`config.mk`:
```
export PLATFORM = asap7
export DESIGN_NAME = rr_index_arbiter
export DESIGN_NICKNAME = d
export VERILOG_FILES = /design/src/rtl/arb_pkg.sv /design/src/rtl/rr_pick_first.sv /design/src/rtl/rr_index_arbiter.sv
export SDC_FILE = /design/constraint.sdc
export NUM_CORES = 1
export LEC_CHECK = 0
export BUFFER_PORTS_ARGS = -buffer_cell BUFx2_ASAP7_75t_R
export CORE_ASPECT_RATIO = 1.2
export CORE_MARGIN = 3
export CORE_UTILIZATION = 50
export CORNER = BC
export DETAILED_ROUTE_END_ITERATION = 10
export GPL_TIMING_DRIVEN = 0
export HOLD_SLACK_MARGIN = 6.0
export PLACE_DENSITY = 0.7
export SKIP_CTS_REPAIR_TIMING = 1
export SLEW_MARGIN = 10
export SYNTH_ARGS = -nofsm -noshare
export SYNTH_HDL_FRONTEND = slang
export SYNTH_SLANG_ARGS = --single-unit
```
`constraint.sdc`:
```
# times in ps, capacitances in fF
create_clock -name clk -period 600 [get_ports clk]
set_input_delay 180 -clock clk [delete_from_list [all_inputs] [get_ports clk]]
set_output_delay 180 -clock clk [all_outputs]
set_load 0.5 [all_outputs]
```
`src/rtl/arb_pkg.sv`:
```
// Shared types and defaults for the round-robin index arbiter and its picker.
package arb_pkg;

   typedef enum logic {IDLE, GRANT} state_t;

   localparam int N_DEF        = 5;
   localparam int MAX_HOLD_DEF = 16;
   localparam int HOLD_W_DEF   = 8;

   function automatic int REQ_W(input int n);
      return 2 ** n;
   endfunction

endpackage

```
`src/rtl/rr_pick_first.sv`:
```
// Combinational round-robin pick: first set request at or above ptr, wrapping.
module rr_pick_first
   import arb_pkg::*;
#(
   parameter int N = N_DEF
) (
   input  logic [REQ_W(N)-1:0] req_i,
   input  logic [N-1:0]        ptr_i,
   output logic                any_req_o,
   output logic [N-1:0]        sel_idx_o
);

   localparam int W = REQ_W(N);

   logic [2*W-1:0] dbl;
   logic [W-1:0]   rot;
   logic [N-1:0]   off;

   always_comb begin
      // Rotating the doubled vector puts requester ptr at bit 0.
      dbl = {req_i, req_i} >> ptr_i;
      rot = dbl[W-1:0];
      off = '0;
      for (int i = W - 1; i >= 0; i--) begin
         if (rot[i]) off = N'(i);
      end
      any_req_o = |req_i;
      sel_idx_o = ptr_i + off;
   end

endmodule

```
`src/rtl/rr_index_arbiter.sv`:
```
// Round-robin arbiter driving a binary grant index + valid into a one-hot decoder.
module rr_index_arbiter
   import arb_pkg::*;
#(
   parameter int N        = N_DEF,
   parameter int MAX_HOLD = MAX_HOLD_DEF,
   parameter int HOLD_W   = HOLD_W_DEF
) (
   input  logic                clk,
   input  logic                rst,
   input  logic [REQ_W(N)-1:0] req_i,
   input  logic                release_i,
   output logic [N-1:0]        grant_idx_o,
   output logic                grant_valid_o,
   output logic                timeout_o
);

   state_t              state_q, state_d;
   logic [N-1:0]        ptr_q, ptr_d;
   logic [N-1:0]        grant_idx_q, grant_idx_d;
   logic                grant_valid_q, grant_valid_d;
   logic [HOLD_W-1:0]   hold_cnt_q, hold_cnt_d;
   logic                timeout_q, timeout_d;

   logic                any_req;
   logic [N-1:0]        sel_idx;
   logic                hold_expired;

   rr_pick_first #(.N(N)) u_pick (
      .req_i     (req_i),
      .ptr_i     (ptr_q),
      .any_req_o (any_req),
      .sel_idx_o (sel_idx)
   );

   assign hold_expired = (MAX_HOLD != 0) && (hold_cnt_q == HOLD_W'(MAX_HOLD));

   always_comb begin
      state_d       = state_q;
      ptr_d         = ptr_q;
      grant_idx_d   = grant_idx_q;
      grant_valid_d = grant_valid_q;
      hold_cnt_d    = hold_cnt_q;
      timeout_d     = 1'b0;
      case (state_q)
         IDLE: begin
            if (any_req) begin
               grant_idx_d   = sel_idx;
               grant_valid_d = 1'b1;
               hold_cnt_d    = HOLD_W'(1);
               state_d       = GRANT;
            end
         end
         GRANT: begin
            // Release outranks withdrawal, which outranks the hold timeout.
            if (release_i || !req_i[grant_idx_q] || hold_expired) begin
               timeout_d     = !release_i && req_i[grant_idx_q];
               grant_valid_d = 1'b0;
               hold_cnt_d    = '0;
               ptr_d         = grant_idx_q + N'(1);
               state_d       = IDLE;
            end else if (hold_cnt_q != '1) begin
               hold_cnt_d = hold_cnt_q + HOLD_W'(1);
            end
         end
         default: state_d = IDLE;
      endcase
   end

   always_ff @(posedge clk or posedge rst) begin
      if (rst) begin
         state_q       <= IDLE;
         ptr_q         <= '0;
         grant_idx_q   <= '0;
         grant_valid_q <= 1'b0;
         hold_cnt_q    <= '0;
         timeout_q     <= 1'b0;
      end else begin
         state_q       <= state_d;
         ptr_q         <= ptr_d;
         grant_idx_q   <= grant_idx_d;
         grant_valid_q <= grant_valid_d;
         hold_cnt_q    <= hold_cnt_d;
         timeout_q     <= timeout_d;
      end
   end

   assign grant_idx_o   = grant_idx_q;
   assign grant_valid_o = grant_valid_q;
   assign timeout_o     = timeout_q;

endmodule

```
* Yosys cells after proc, flatten, opt, wreduce, memory -nomap -nowiden
Index checks and enable logic that the tools add are counted.
** Operators by class
- Equality and inequality tests :: 5
- Shift-type cells :: 1
- Reduce and logical (&&, ||, !) cells :: 10
- Magnitude comparators :: 1
- Bitwise operators :: 1
- $add $sub $neg :: 3
- Muxes and demuxes :: 46
** Operators with widths (number)
- $mux W5 :: 32
- $shr A64 B5 Y32 :: 1
- $reduce_or A32 Y1 :: 1
- $mux W8 :: 3
- $pmux W8 S2 :: 1
- $add A8 B1 Y8 const B :: 1
- $eq A8 B5 Y1 const B :: 1
- $ne A8 B8 Y1 const B :: 1
- $reduce_and A2 Y1 :: 4
- $mux W1 :: 7
- $lt A5 B6 Y1 const B :: 1
- $add A5 B1 Y5 const B :: 1
- $add A5 B5 Y5 :: 1
- $bmux W1 S5 :: 1
- $pmux W1 S2 :: 2
- $ne A3 B1 Y1 const B :: 1
- $logic_not A1 Y1 :: 2
- $logic_or A1 B1 Y1 :: 2
- $ne A2 B1 Y1 const B :: 1
- $ne A2 B2 Y1 const B :: 1
- $logic_and A1 B1 Y1 :: 1
- $not A1 Y1 :: 1
** Word-level totals
- Register bits after elaboration :: 21
- Input bits :: 35

* Depth between registers and ports, before layout
Gate-level depths: netlist (run 1).
- Word-level depth :: 34
- Depth in mapped cells :: 21
- Depth with buffers taken out :: 18

* Hierarchy
Synthesis (run 1) repeated with hierarchy kept, for this count alone.
** Second synthesis, totals
- Cells, all modules :: 701
- Area, all modules :: 73.891 um^2
** By module, submodules not included
- rr_pick_first :: cells each 530, times used 1, area an instance 51.584 um^2
- rr_index_arbiter :: cells each 171, times used 1, area an instance 22.307 um^2

* Worst setup path after synthesis (run 1)
Ideal clock, no wire load.
- Path type :: input -> register
- From :: in req_i[0]
- To :: reg grant_idx_q[3], in the netlist grant_idx_o[3]
- Arrival :: 545.4 ps
- Required time :: 585.3 ps
- Setup slack :: 39.9 ps
- Stages on the path :: 17
- Library setup time :: 14.7 ps
- Cell sequence :: NAND2x1 > OA211x2 > OR3x1 > AO33x2 > AO221x1 > OA211x2 > OA211x2 > OR3x1 > AO21x1 > AND5x1 > OR3x1 > OR2x2 > FAx1 > FAx1 > XNOR2x2 > XNOR2x2 > AO21x1
** On the way
- Word-level cells in the longest chain between the ends :: 34
** Ends and longest elaborated chain
- start, declared :: line rr_index_arbiter.sv:11 : input logic [REQ_W(N)-1:0] req_i,
- $shr A64 B5 Y32 :: line rr_pick_first.sv:21 : dbl = {req_i, req_i} >> ptr_i;
- $mux W5 (32 in series) :: line rr_pick_first.sv:25 : if (rot[i]) off = N'(i);
- $add A5 B5 Y5 :: line rr_pick_first.sv:28 : sel_idx_o = ptr_i + off;
- end signal, assigned :: line rr_index_arbiter.sv:81 : grant_idx_q <= grant_idx_d;
- end, declared :: line rr_index_arbiter.sv:20 : logic [N-1:0] grant_idx_q, grant_idx_d;
Parallel ways exist; a longest one is shown, timed or not.
A chain may end at the register's enable or synchronous reset.

* Final worst setup path (run 1)
Ends and elaborated chain as after synthesis.

==> qor.csv, run 1 <==
metric,value,unit
max incr delay on CP,35,ps
fin crit share,94.6,%
CP max stage cell,AO33x2,
"area leader, netlist",OA211x2,
top-area cell type share of the netlist area,13.9,%
outcome,"finished, final reports clean",
Worst-path clk slew,17,ps
largest net degree at the start of global routing,22,
Initial DRC Count,237,
CTS tree,built,
Synth area leaders,"OA211x2, DFFASRHQNx1, OR3x1",
total CTS buffers,3,
Slew Limit Headroom,58.9,%
drt drc,0,
"flops & latches, synth",21,
port buffer count,41,
Final Slew Violations,0,
Main synth FF type,DFFASRHQNx1,
CP startpoint kind,input port,
Routed WL,2220,µm
cells after synthesis,671,
Critical Path Sink Type,flip-flop,
First-pass DRT Iterations,4,
worst skew pair latency,39,ps
Via density,8.60,
PnR worst setup slack,32.3,ps
Hold Path Origin,grant_valid_o,
CP Max Fanout,4,
crit path kind,in -> reg,
Max Freq,1.76,GHz
Longest Clk Path Bufs,2,
Hold Path End,grant_valid_o,
most common cell in the netlist,OA211x2,
vias in the first global route,6226,
WL per Instance,2.67,µm
fin crit period,568,ps
Nets,774,
gpl congestion,0.627,
number of library cell types mapped by synthesis,39,
total grt overflow,0,
final antenna-violating net count,0,
area added between synthesis and finish,9.76,%
Crit path arrival time,593,ps
clk_skew,2.15,ps
sequential area share after synthesis,10.8,%
Worst Hold Slack,38.6,ps
vias,7159,
worst-margin pin slew,132,ps
Initial Util,51.7,%
synth warn,1,
syn avg cell area,0.110,µm²
number of endpoints failing setup at the final stage,0,
FF-to-FF End,grant_idx_o[3],
core area,143,µm²
GRT Util Overall,7.77,%
synth cell count leaders,"OA211x2, OR3x1, NAND2x1, INVx1, AND3x1",
die width,17.1,µm
crit path buf inv count,1,
min-delay worst type,reg -> reg,
RSZ-0062 raised after global routing,false,
reg2reg path depth,19,
max cap viols,0,
die area,330,µm²
Mapped Area,73.8,µm²
Max H-tree Level,1,
post-detail-place hpwl,1880,µm
first-pass GRT wire length,3330,µm
pre-CTS setup slack,-5.44,ps
layout cell share with drive strength beyond 1,39.5,%
reg2reg start,ptr_q[1],
worst-path cell chain,BUFx2 -> NAND2x1 -> OA211x2 -> OR3x1 -> AO33x2 -> AO221x1 -> OA211x2 -> OA211x2 -> OR3x1 -> AO21x1 -> AND5x1 -> OR3x1 -> OR2x2 -> FAx1 -> FAx1 -> XNOR2x2 -> XNOR2x2 -> AO21x1,
Rows,48,
I/O pin cnt,42,
clock sink count,21,
r2r setup slk,95,ps
Crit path required time,625,ps
Worst Setup SP,req_i[0],
final hold viol count,0,
crit-path leading delay family,compound AO/OA/AOI/OAI gates,
root buffer cell,BUFx4,
antenna fix cells,0,
worst hold path stage count,1,
Synth async-reset ratio,100,%
Die Span Y,19.3,µm
-- registers in the layout, summed over array words and instances, names as in the netlist --
| register | cells |
|---|---|
| ptr_q | 5 |
| hold_cnt_q | 8 |
| grant_idx_o | 5 |
| grant_valid_o | 1 |
| state_q | 1 |
| timeout_o | 1 |
-- kinds of logic (layout without fill, tap and decap cells) --
| group | after synthesis | after routing | share of synthesized area [%] |
|---|---|---|---|
| and+or+nand+nor | 272 | 272 | 33.7 |
| AOI/OAI and AO/OA | 259 | 259 | 43.8 |
| buffers and inverters | 108 | 153 | 9.28 |
| xor gates and xnor gates | 7 | 7 | 1.56 |
| other | 1 | 21 | 0.0592 |
| adders and majority gates | 3 | 3 | 0.731 |
| DFF | 21 | 21 | 10.8 |
-- metal layers --
layer	routed length, µm	up-vias	global-route usage, %	share of wire, %
M1	-	2636	-	-
M4	321	52	2.25	14
M6	0	0	0	0
M2	686	3857	16.5	31
M3	1140	614	16.9	51
M7	0	-	0	0
M5	75	0	1.54	3.4
-- worst register-to-register path, stage delays in order (launching register included) --
cell and delay, ps:
DFFASRHQNx1 53, BUFx6f 20, BUFx12f 21, NAND2x1 11, OA211x2 30, OR3x1 28
AO33x2 36, AO221x1 27, OA211x2 30, OA211x2 22, OR3x1 21, AO21x1 17
AND5x1 16, OR3x1 25, OR2x2 22, FAx1 30, FAx1 25, XNOR2x2 26
XNOR2x2 21, AO21x1 14
-- metrics by stage --
step | TNS [ps] | utilization [%] | area (µm²) | std cells
after floorplan | 0 | - | 74.7 | 691
after global placement | -4.10 | 56.4 | 80.5 | 828
after detailed placement | -5.44 | 56.4 | 80.5 | 828
after CTS | 0 | 56.8 | 81.0 | 832
after global routing | 0 | 56.8 | 81.0 | 832
final | 0 | 56.8 | 81.0 | 832
-- final cells by class --
| class | instances | area, µm² |
|---|---|---|
| well taps | 96 | 2.80 |
| tie cells | 21 | 0.919 |
| flip-flops and latches | 21 | 7.96 |
| clock buffers | 4 | 0.539 |
| inverters | 57 | 2.49 |
| multi-input cells | 541 | 59.0 |
| repair buffers | 41 | 2.99 |
| plain buffers | 51 | 4.36 |
| fillers | 800 | 61.7 |
-- cell usage in the layout, fill, tap and decap left out, drive strengths merged, types with 2 or more instances in the layout --
cell,netlist,routed
BUF,51,96
OA211,88,88
OR3,73,73
NAND2,68,68
INV,57,57
AND3,46,46
AO21,40,40
OA21,39,39
AND2,31,31
DFFASRHQN,21,21
TIEHI,1,21
AO211,17,17
AOI21,15,15
AND4,14,14
OAI21,14,14
AO221,14,14
AOI211,13,13
NOR2,12,12
OR4,8,8
NAND3,7,7
XNOR2,7,7
AO33,6,6
OR2,6,6
AOI221,5,5
OR5,4,4
AO22,4,4
AO32,2,2
NOR3,2,2
FA,2,2
-- worst max-delay path by stage --
stage / end / slack [ps] / depth (start not counted)
floorplan: grant_idx_o[3] / 40 / 17
global placement: grant_idx_o[3] / -4 / 18
detailed placement: grant_idx_o[3] / -5 / 18
CTS: grant_idx_o[3] / 34 / 18
global route: grant_idx_o[3] / 25 / 18
finish: grant_idx_o[3] / 32 / 18
Power of run 1 is left out: the tool's default activity adds up to more than one toggle a clock period on the data nets, which glitch-free logic cannot reach.
==> run 2: changes to the inputs <==
--- a/config.mk
+++ b/config.mk
@@ -10,4 +10,5 @@
 export CORE_MARGIN = 3
-export CORE_UTILIZATION = 50
+export CORE_UTILIZATION = 40
 export CORNER = BC
+export CTS_CLUSTER_DIAMETER = 5
 export DETAILED_ROUTE_END_ITERATION = 10
@@ -15,3 +16,2 @@
 export HOLD_SLACK_MARGIN = 6.0
-export PLACE_DENSITY = 0.7
 export SKIP_CTS_REPAIR_TIMING = 1
==> constraint.sdc (replaced) <==
# times in ps, capacitances in fF
create_clock -name clk -period 600 [get_ports clk]
set_input_delay 30 -clock clk [delete_from_list [all_inputs] [get_ports clk]]
set_output_delay 30 -clock clk [all_outputs]
set_load 0.5 [all_outputs]
==> run 2 against run 1 <==
  * Flip-flop and latch count did not move
  * Routed wire length up 6.3%
  * Register-to-register slack hardly changed
  * Clock skew about the same
  * Worst setup slack improved by 63 ps
  * Die area is 16% higher
  * Fmax increased by 13%
  * Critical path depth increased by 1
  * Non-clock buffer count unchanged
  * Cell count is 1.4% higher
  * Core utilization fell by 12 points
  * First-iteration DRC count decreased by 4.2%
==> qor.csv, run 2 (synthesized netlist as in run 1, its figures left out) <==
metric,value,unit,change
gpl congestion,0.622,,-0.77%
First-pass DRT Iterations,4,,unchanged
total negative slack,0,ps,unchanged
"commonest non-fill, non-tap cells in the layout","OA211x2, BUFx2, OR3x1",,
M4 WL post-DR,268,µm,-17%
vias,7184,,+0.35%
Longest Clk Path Bufs,2,,unchanged
Largest register FFs,8,,unchanged
Worst-path clk slew,17,ps,about the same
port buffer count,41,,unchanged
outcome,"finished, final reports clean",,
Initial DRC Count,227,,-4.2%
CP startpoint kind,flip-flop,,
Reg with most FFs,hold_cnt_q,,
total grt overflow,0,,unchanged
M2 wire length,797,µm,+16%
Crit path arrival time,532,ps,-61 ps
Rows,54,,+13%
core area,180,µm²,+26%
final antenna-violating net count,0,,unchanged
Routed WL,2360,µm,+6.3%
die area,384,µm²,+16%
Final Slew Violations,0,,unchanged
FF-to-FF End,grant_idx_o[3],,
Initial Util,41.0,%,-11 points
GRT Util Overall,6.93,%,-0.84 points
min-delay worst type,in -> reg,,
CP Max Fanout,10,,+6
root buffer cell,BUFx4,,
antenna fix cells,0,,unchanged
largest net degree at the start of global routing,22,,unchanged
area added between synthesis and finish,10.2,%,
Hold Path End,timeout_o,,
die width,18.4,µm,+7.7%
Via density,8.51,,-1.1%
Critical Path Sink Type,flip-flop,,
Max Freq,1.98,GHz,+13%
wire length on M3,1210,µm,+6.7%
RSZ-0062 raised after global routing,false,,
post-detail-place hpwl,1990,µm,+5.5%
worst skew pair latency,39,ps,about the same
layout cell share with drive strength beyond 1,39.5,%,unchanged
max cap viols,0,,unchanged
final hold viol count,0,,unchanged
worst-path cell chain,BUFx6f -> BUFx12f -> NAND2x1 -> OA211x2 -> OR3x1 -> AO33x2 -> AO221x1 -> OA211x2 -> OA211x2 -> OR3x1 -> AO21x1 -> AND5x1 -> OR3x1 -> OR2x2 -> FAx1 -> FAx1 -> XNOR2x2 -> XNOR2x2 -> AO21x1,,
number of endpoints failing setup at the final stage,0,,unchanged
total CTS buffers,3,,unchanged
first-pass GRT wire length,3470,µm,+4.1%
drt drc,0,,unchanged
fillers,995,,+24%
Nets,774,,unchanged
max incr delay on CP,53,ps,+17 ps
worst hold path stage count,4,,+3
WL per Instance,2.79,µm,+4.8%
r2r setup slk,96,ps,about the same
I/O pin cnt,42,,unchanged
fin crit share,84.0,%,-11 points
CP max stage cell,DFFASRHQNx1,,
Max H-tree Level,1,,unchanged
clock sink count,21,,unchanged
"most common cell after layout, fill and taps aside",OA211x2,,
fin crit period,504,ps,-63.5 ps
Crit path required time,628,ps,+2 ps
worst-margin pin slew,132,ps,+0.287 ps
Die Span Y,20.9,µm,+8.1%
reg2reg start,ptr_q[1],,
Slew Limit Headroom,58.8,%,-0.090 points
Hold Path Origin,release_i,,
CTS tree,built,,
reg2reg path depth,19,,unchanged
Final Util,45.1,%,-12 points
clk_skew,2.18,ps,+0.0328 ps
crit path kind,reg -> reg,,
vias in the first global route,6193,,-0.53%
[run 2: cell counts in the layout (fill, tap and decap cells not counted)]
No cell type changed its count.
[run 2: layout make-up]
class | count | area, µm² | share of cell area, %
Multi-Input combinational cell | 541 | 59.0 | 72.5
Tap cell | 108 | 3.15 | 3.87
Timing Repair Buffer | 41 | 2.99 | 3.67
Buffer | 51 | 4.36 | 5.36
Clock buffer | 4 | 0.539 | 0.663
Sequential cell | 21 | 7.96 | 9.78
Tie cell | 21 | 0.919 | 1.13
Inverter | 57 | 2.49 | 3.06
[run 2: critical path, delay by kind of cell (launching register included)]
family / cells / cell delay, ps
simple gates: 6 / 118
flops: 1 / 53
compound gates: 7 / 173
fa+ha+maj: 2 / 56
xor+xnor: 2 / 47
buf+inv: 2 / 36
[run 2: worst max path at each step]
stage                        start        endpoint  slack, ps  depth (start not counted)
final                     ptr_q[1]  grant_idx_o[3]         96                         19
after global routing      ptr_q[1]  grant_idx_o[2]         85                         18
after floorplan           ptr_q[1]  grant_idx_o[3]        136                         19
after CTS                 ptr_q[1]  grant_idx_o[3]        101                         19
after detailed placement  ptr_q[1]  grant_idx_o[3]        104                         19
after global placement    ptr_q[1]  grant_idx_o[3]        103                         19
[run 2: layer usage]
layer	vias to the layer above	share of wire (%)	global-route usage [%]
M6	0	0	0
M3	533	51	15.5
M1	2636	-	-
M5	0	3.4	1.48
M7	-	0	0
M4	53	11	1.91
M2	3962	34	14.3
[run 2: metrics by stage]
| stage | worst slack [ps] | hold WS [ps] | instance area, µm² | cells |
|---|---|---|---|---|
| 2_1_floorplan | 136 | 37.2 | 74.7 | 691 |
| 5_1_grt | 85.1 | 19.1 | 81.4 | 844 |
| 3_3_place_gp | 103 | 38.8 | 80.8 | 840 |
| 3_5_place_dp | 104 | 39.1 | 80.8 | 840 |
| 6_report | 95.8 | 18.0 | 81.4 | 844 |
| 4_1_cts | 101 | 18.4 | 81.4 | 844 |
Power of run 2 is left out for the same reason.
==> run 3: changes to the inputs <==
Clock period 600 ps to 472 ps, I/O delays scaled along.
==> run 3 against run 2 <==
  * Core utilization increased by 0.78 points
  * Critical path type unchanged
  * Critical path depth did not move
  * Global-route usage is the same
  * Count of clock-buffer cells in the layout did not move
  * Routed wire length increased by 1.1%
  * Sequential share of layout area shrank 0.17 points
  * First-iteration DRC count down 11%
  * The run now ends with negative setup slack unresolved
  * Final area up 1.7%
==> qor.csv, run 3 (synthesized netlist as in run 1, its figures left out) <==
metric,value,unit,change
WL per Instance,2.79,µm,-0.31%
Final Util,45.9,%,+0.78 points
Die Span Y,20.9,µm,unchanged
CP startpoint kind,flip-flop,,
worst-margin pin slew,132,ps,+0.513 ps
Slew Limit Headroom,58.6,%,-0.16 points
first-pass GRT wire length,3470,µm,unchanged
die width,18.4,µm,unchanged
CTS tree,built,,
Crit path required time,500,ps,-128 ps
crit path kind,reg -> reg,,
root buffer cell,BUFx4,,
"most common cell after layout, fill and taps aside",OA211x2,,
min-delay worst type,in -> reg,,
Via density,8.54,,+0.33%
Routed WL,2380,µm,+1.1%
die area,384,µm²,unchanged
Final Slew Violations,0,,unchanged
drt drc,0,,unchanged
Worst-path clk slew,17,ps,about the same
I/O pin cnt,42,,unchanged
max cap viols,0,,unchanged
Reg with most FFs,hold_cnt_q,,
Rows,54,,unchanged
port buffer count,41,,unchanged
post-detail-place hpwl,1990,µm,unchanged
antenna fix cells,0,,unchanged
fin crit share,102,%,+18 points
First-pass DRT Iterations,4,,unchanged
CP Max Fanout,8,,-2
Nets,786,,+1.6%
Largest register FFs,8,,unchanged
clk_skew,2.31,ps,+0.127 ps
Max H-tree Level,1,,unchanged
M2 wire length,801,µm,+0.50%
RSZ-0062 raised after global routing,true,,
clock sink count,21,,unchanged
gpl congestion,0.622,,unchanged
largest net degree at the start of global routing,22,,unchanged
Initial DRC Count,203,,-11%
"commonest non-fill, non-tap cells in the layout","OA211x2, BUFx2, OR3x1",,
core area,180,µm²,unchanged
wire length on M3,1220,µm,+0.50%
vias,7310,,+1.8%
Initial Util,41.0,%,unchanged
fin crit period,483,ps,-21.4 ps
pre-CTS setup slack,-23.9,ps,-128 ps
Crit path arrival time,510,ps,-21 ps
worst skew pair latency,39,ps,about the same
layout cell share with drive strength beyond 1,40.9,%,+1.4 points
total grt overflow,0,,unchanged
Longest Clk Path Bufs,2,,unchanged
Max Freq,2.07,GHz,+4.4%
vias in the first global route,6193,,unchanged
number of endpoints failing setup at the final stage,2,,+2
area added between synthesis and finish,12.1,%,
total CTS buffers,3,,unchanged
Critical Path Sink Type,flip-flop,,
outcome,"finished, violations left",,
final antenna-violating net count,0,,unchanged
failing checks,negative setup slack,,
M4 WL post-DR,275,µm,+2.6%
PnR worst setup slack,-10.8,ps,-107 ps
GRT Util Overall,6.93,%,unchanged
final hold viol count,0,,unchanged
==> run 3: cell count changes in the layout (fill, tap and decap cells not counted), sizes merged <==
cell,before,now
BUF,96,108
==> run 3: per-layer routing <==
layer  part of all wire (%)  vias to the layer above  global-route usage (%)
M7                        0                        -                       0
M4                       12                       73                    1.91
M1                        -                     2659                       -
M2                       34                     4004                    14.3
M6                        0                        0                       0
M5                      3.7                        0                    1.48
M3                       51                      574                    15.5
==> run 3: final cells by class <==
| type | instances | area, µm² |
|---|---|---|
| Sequential cell | 21 | 7.96 |
| Buffer | 51 | 4.51 |
| Timing Repair Buffer | 53 | 4.16 |
| Inverter | 57 | 2.51 |
| Tie cell | 21 | 0.919 |
| Tap cell | 108 | 3.15 |
| Fill cell | 988 | 97.5 |
| Clock buffer | 4 | 0.539 |
| Multi-Input combinational cell | 541 | 59.0 |
==> run 3: path summary, 6_finish.rpt <==
check | from | end | slack, ps | depth (start not counted)
worst max-delay path | ptr_q[1] | grant_idx_o[3] | -11 | 19
worst min-delay path | release_i | timeout_o | 12 | 4
worst max register to register | ptr_q[1] | grant_idx_o[3] | -11 | 19
worst min register to register | grant_valid_o | grant_valid_o | 39 | 1
max in group asynchronous | rst | hold_cnt_q[7] | 437 | 2
min in group asynchronous | rst | hold_cnt_q[5] | 15 | 2
==> run 3: through the flow <==
stage	instance area (µm²)	std cells	hold slack, ps	TNS (ps)
floorplan	74.7	691	37.2	0
global placement	80.8	840	38.8	-45.2
detailed placement	80.8	840	39.1	-45.8
CTS	81.4	844	12.0	-53.2
global route	82.8	856	12.7	-37.9
finish	82.8	856	12.0	-19.3
==> run 3: worst max-delay path, stage by stage (launching register included) <==
cell         delay, ps
DFFASRHQNx1         47
BUFx6f              18
BUFx12f             18
NAND2x1              9
OA211x2             29
OR3x1               28
AO33x2              33
AO221x1             27
OA211x2             28
OA211x2             22
OR3x1               22
AO21x1              16
AND5x1              15
OR3x1               23
OR2x2               21
FAx1                28
FAx1                19
XNOR2x2             25
XNOR2x2             21
AO21x1              14
Power of run 3 is left out for the same reason.
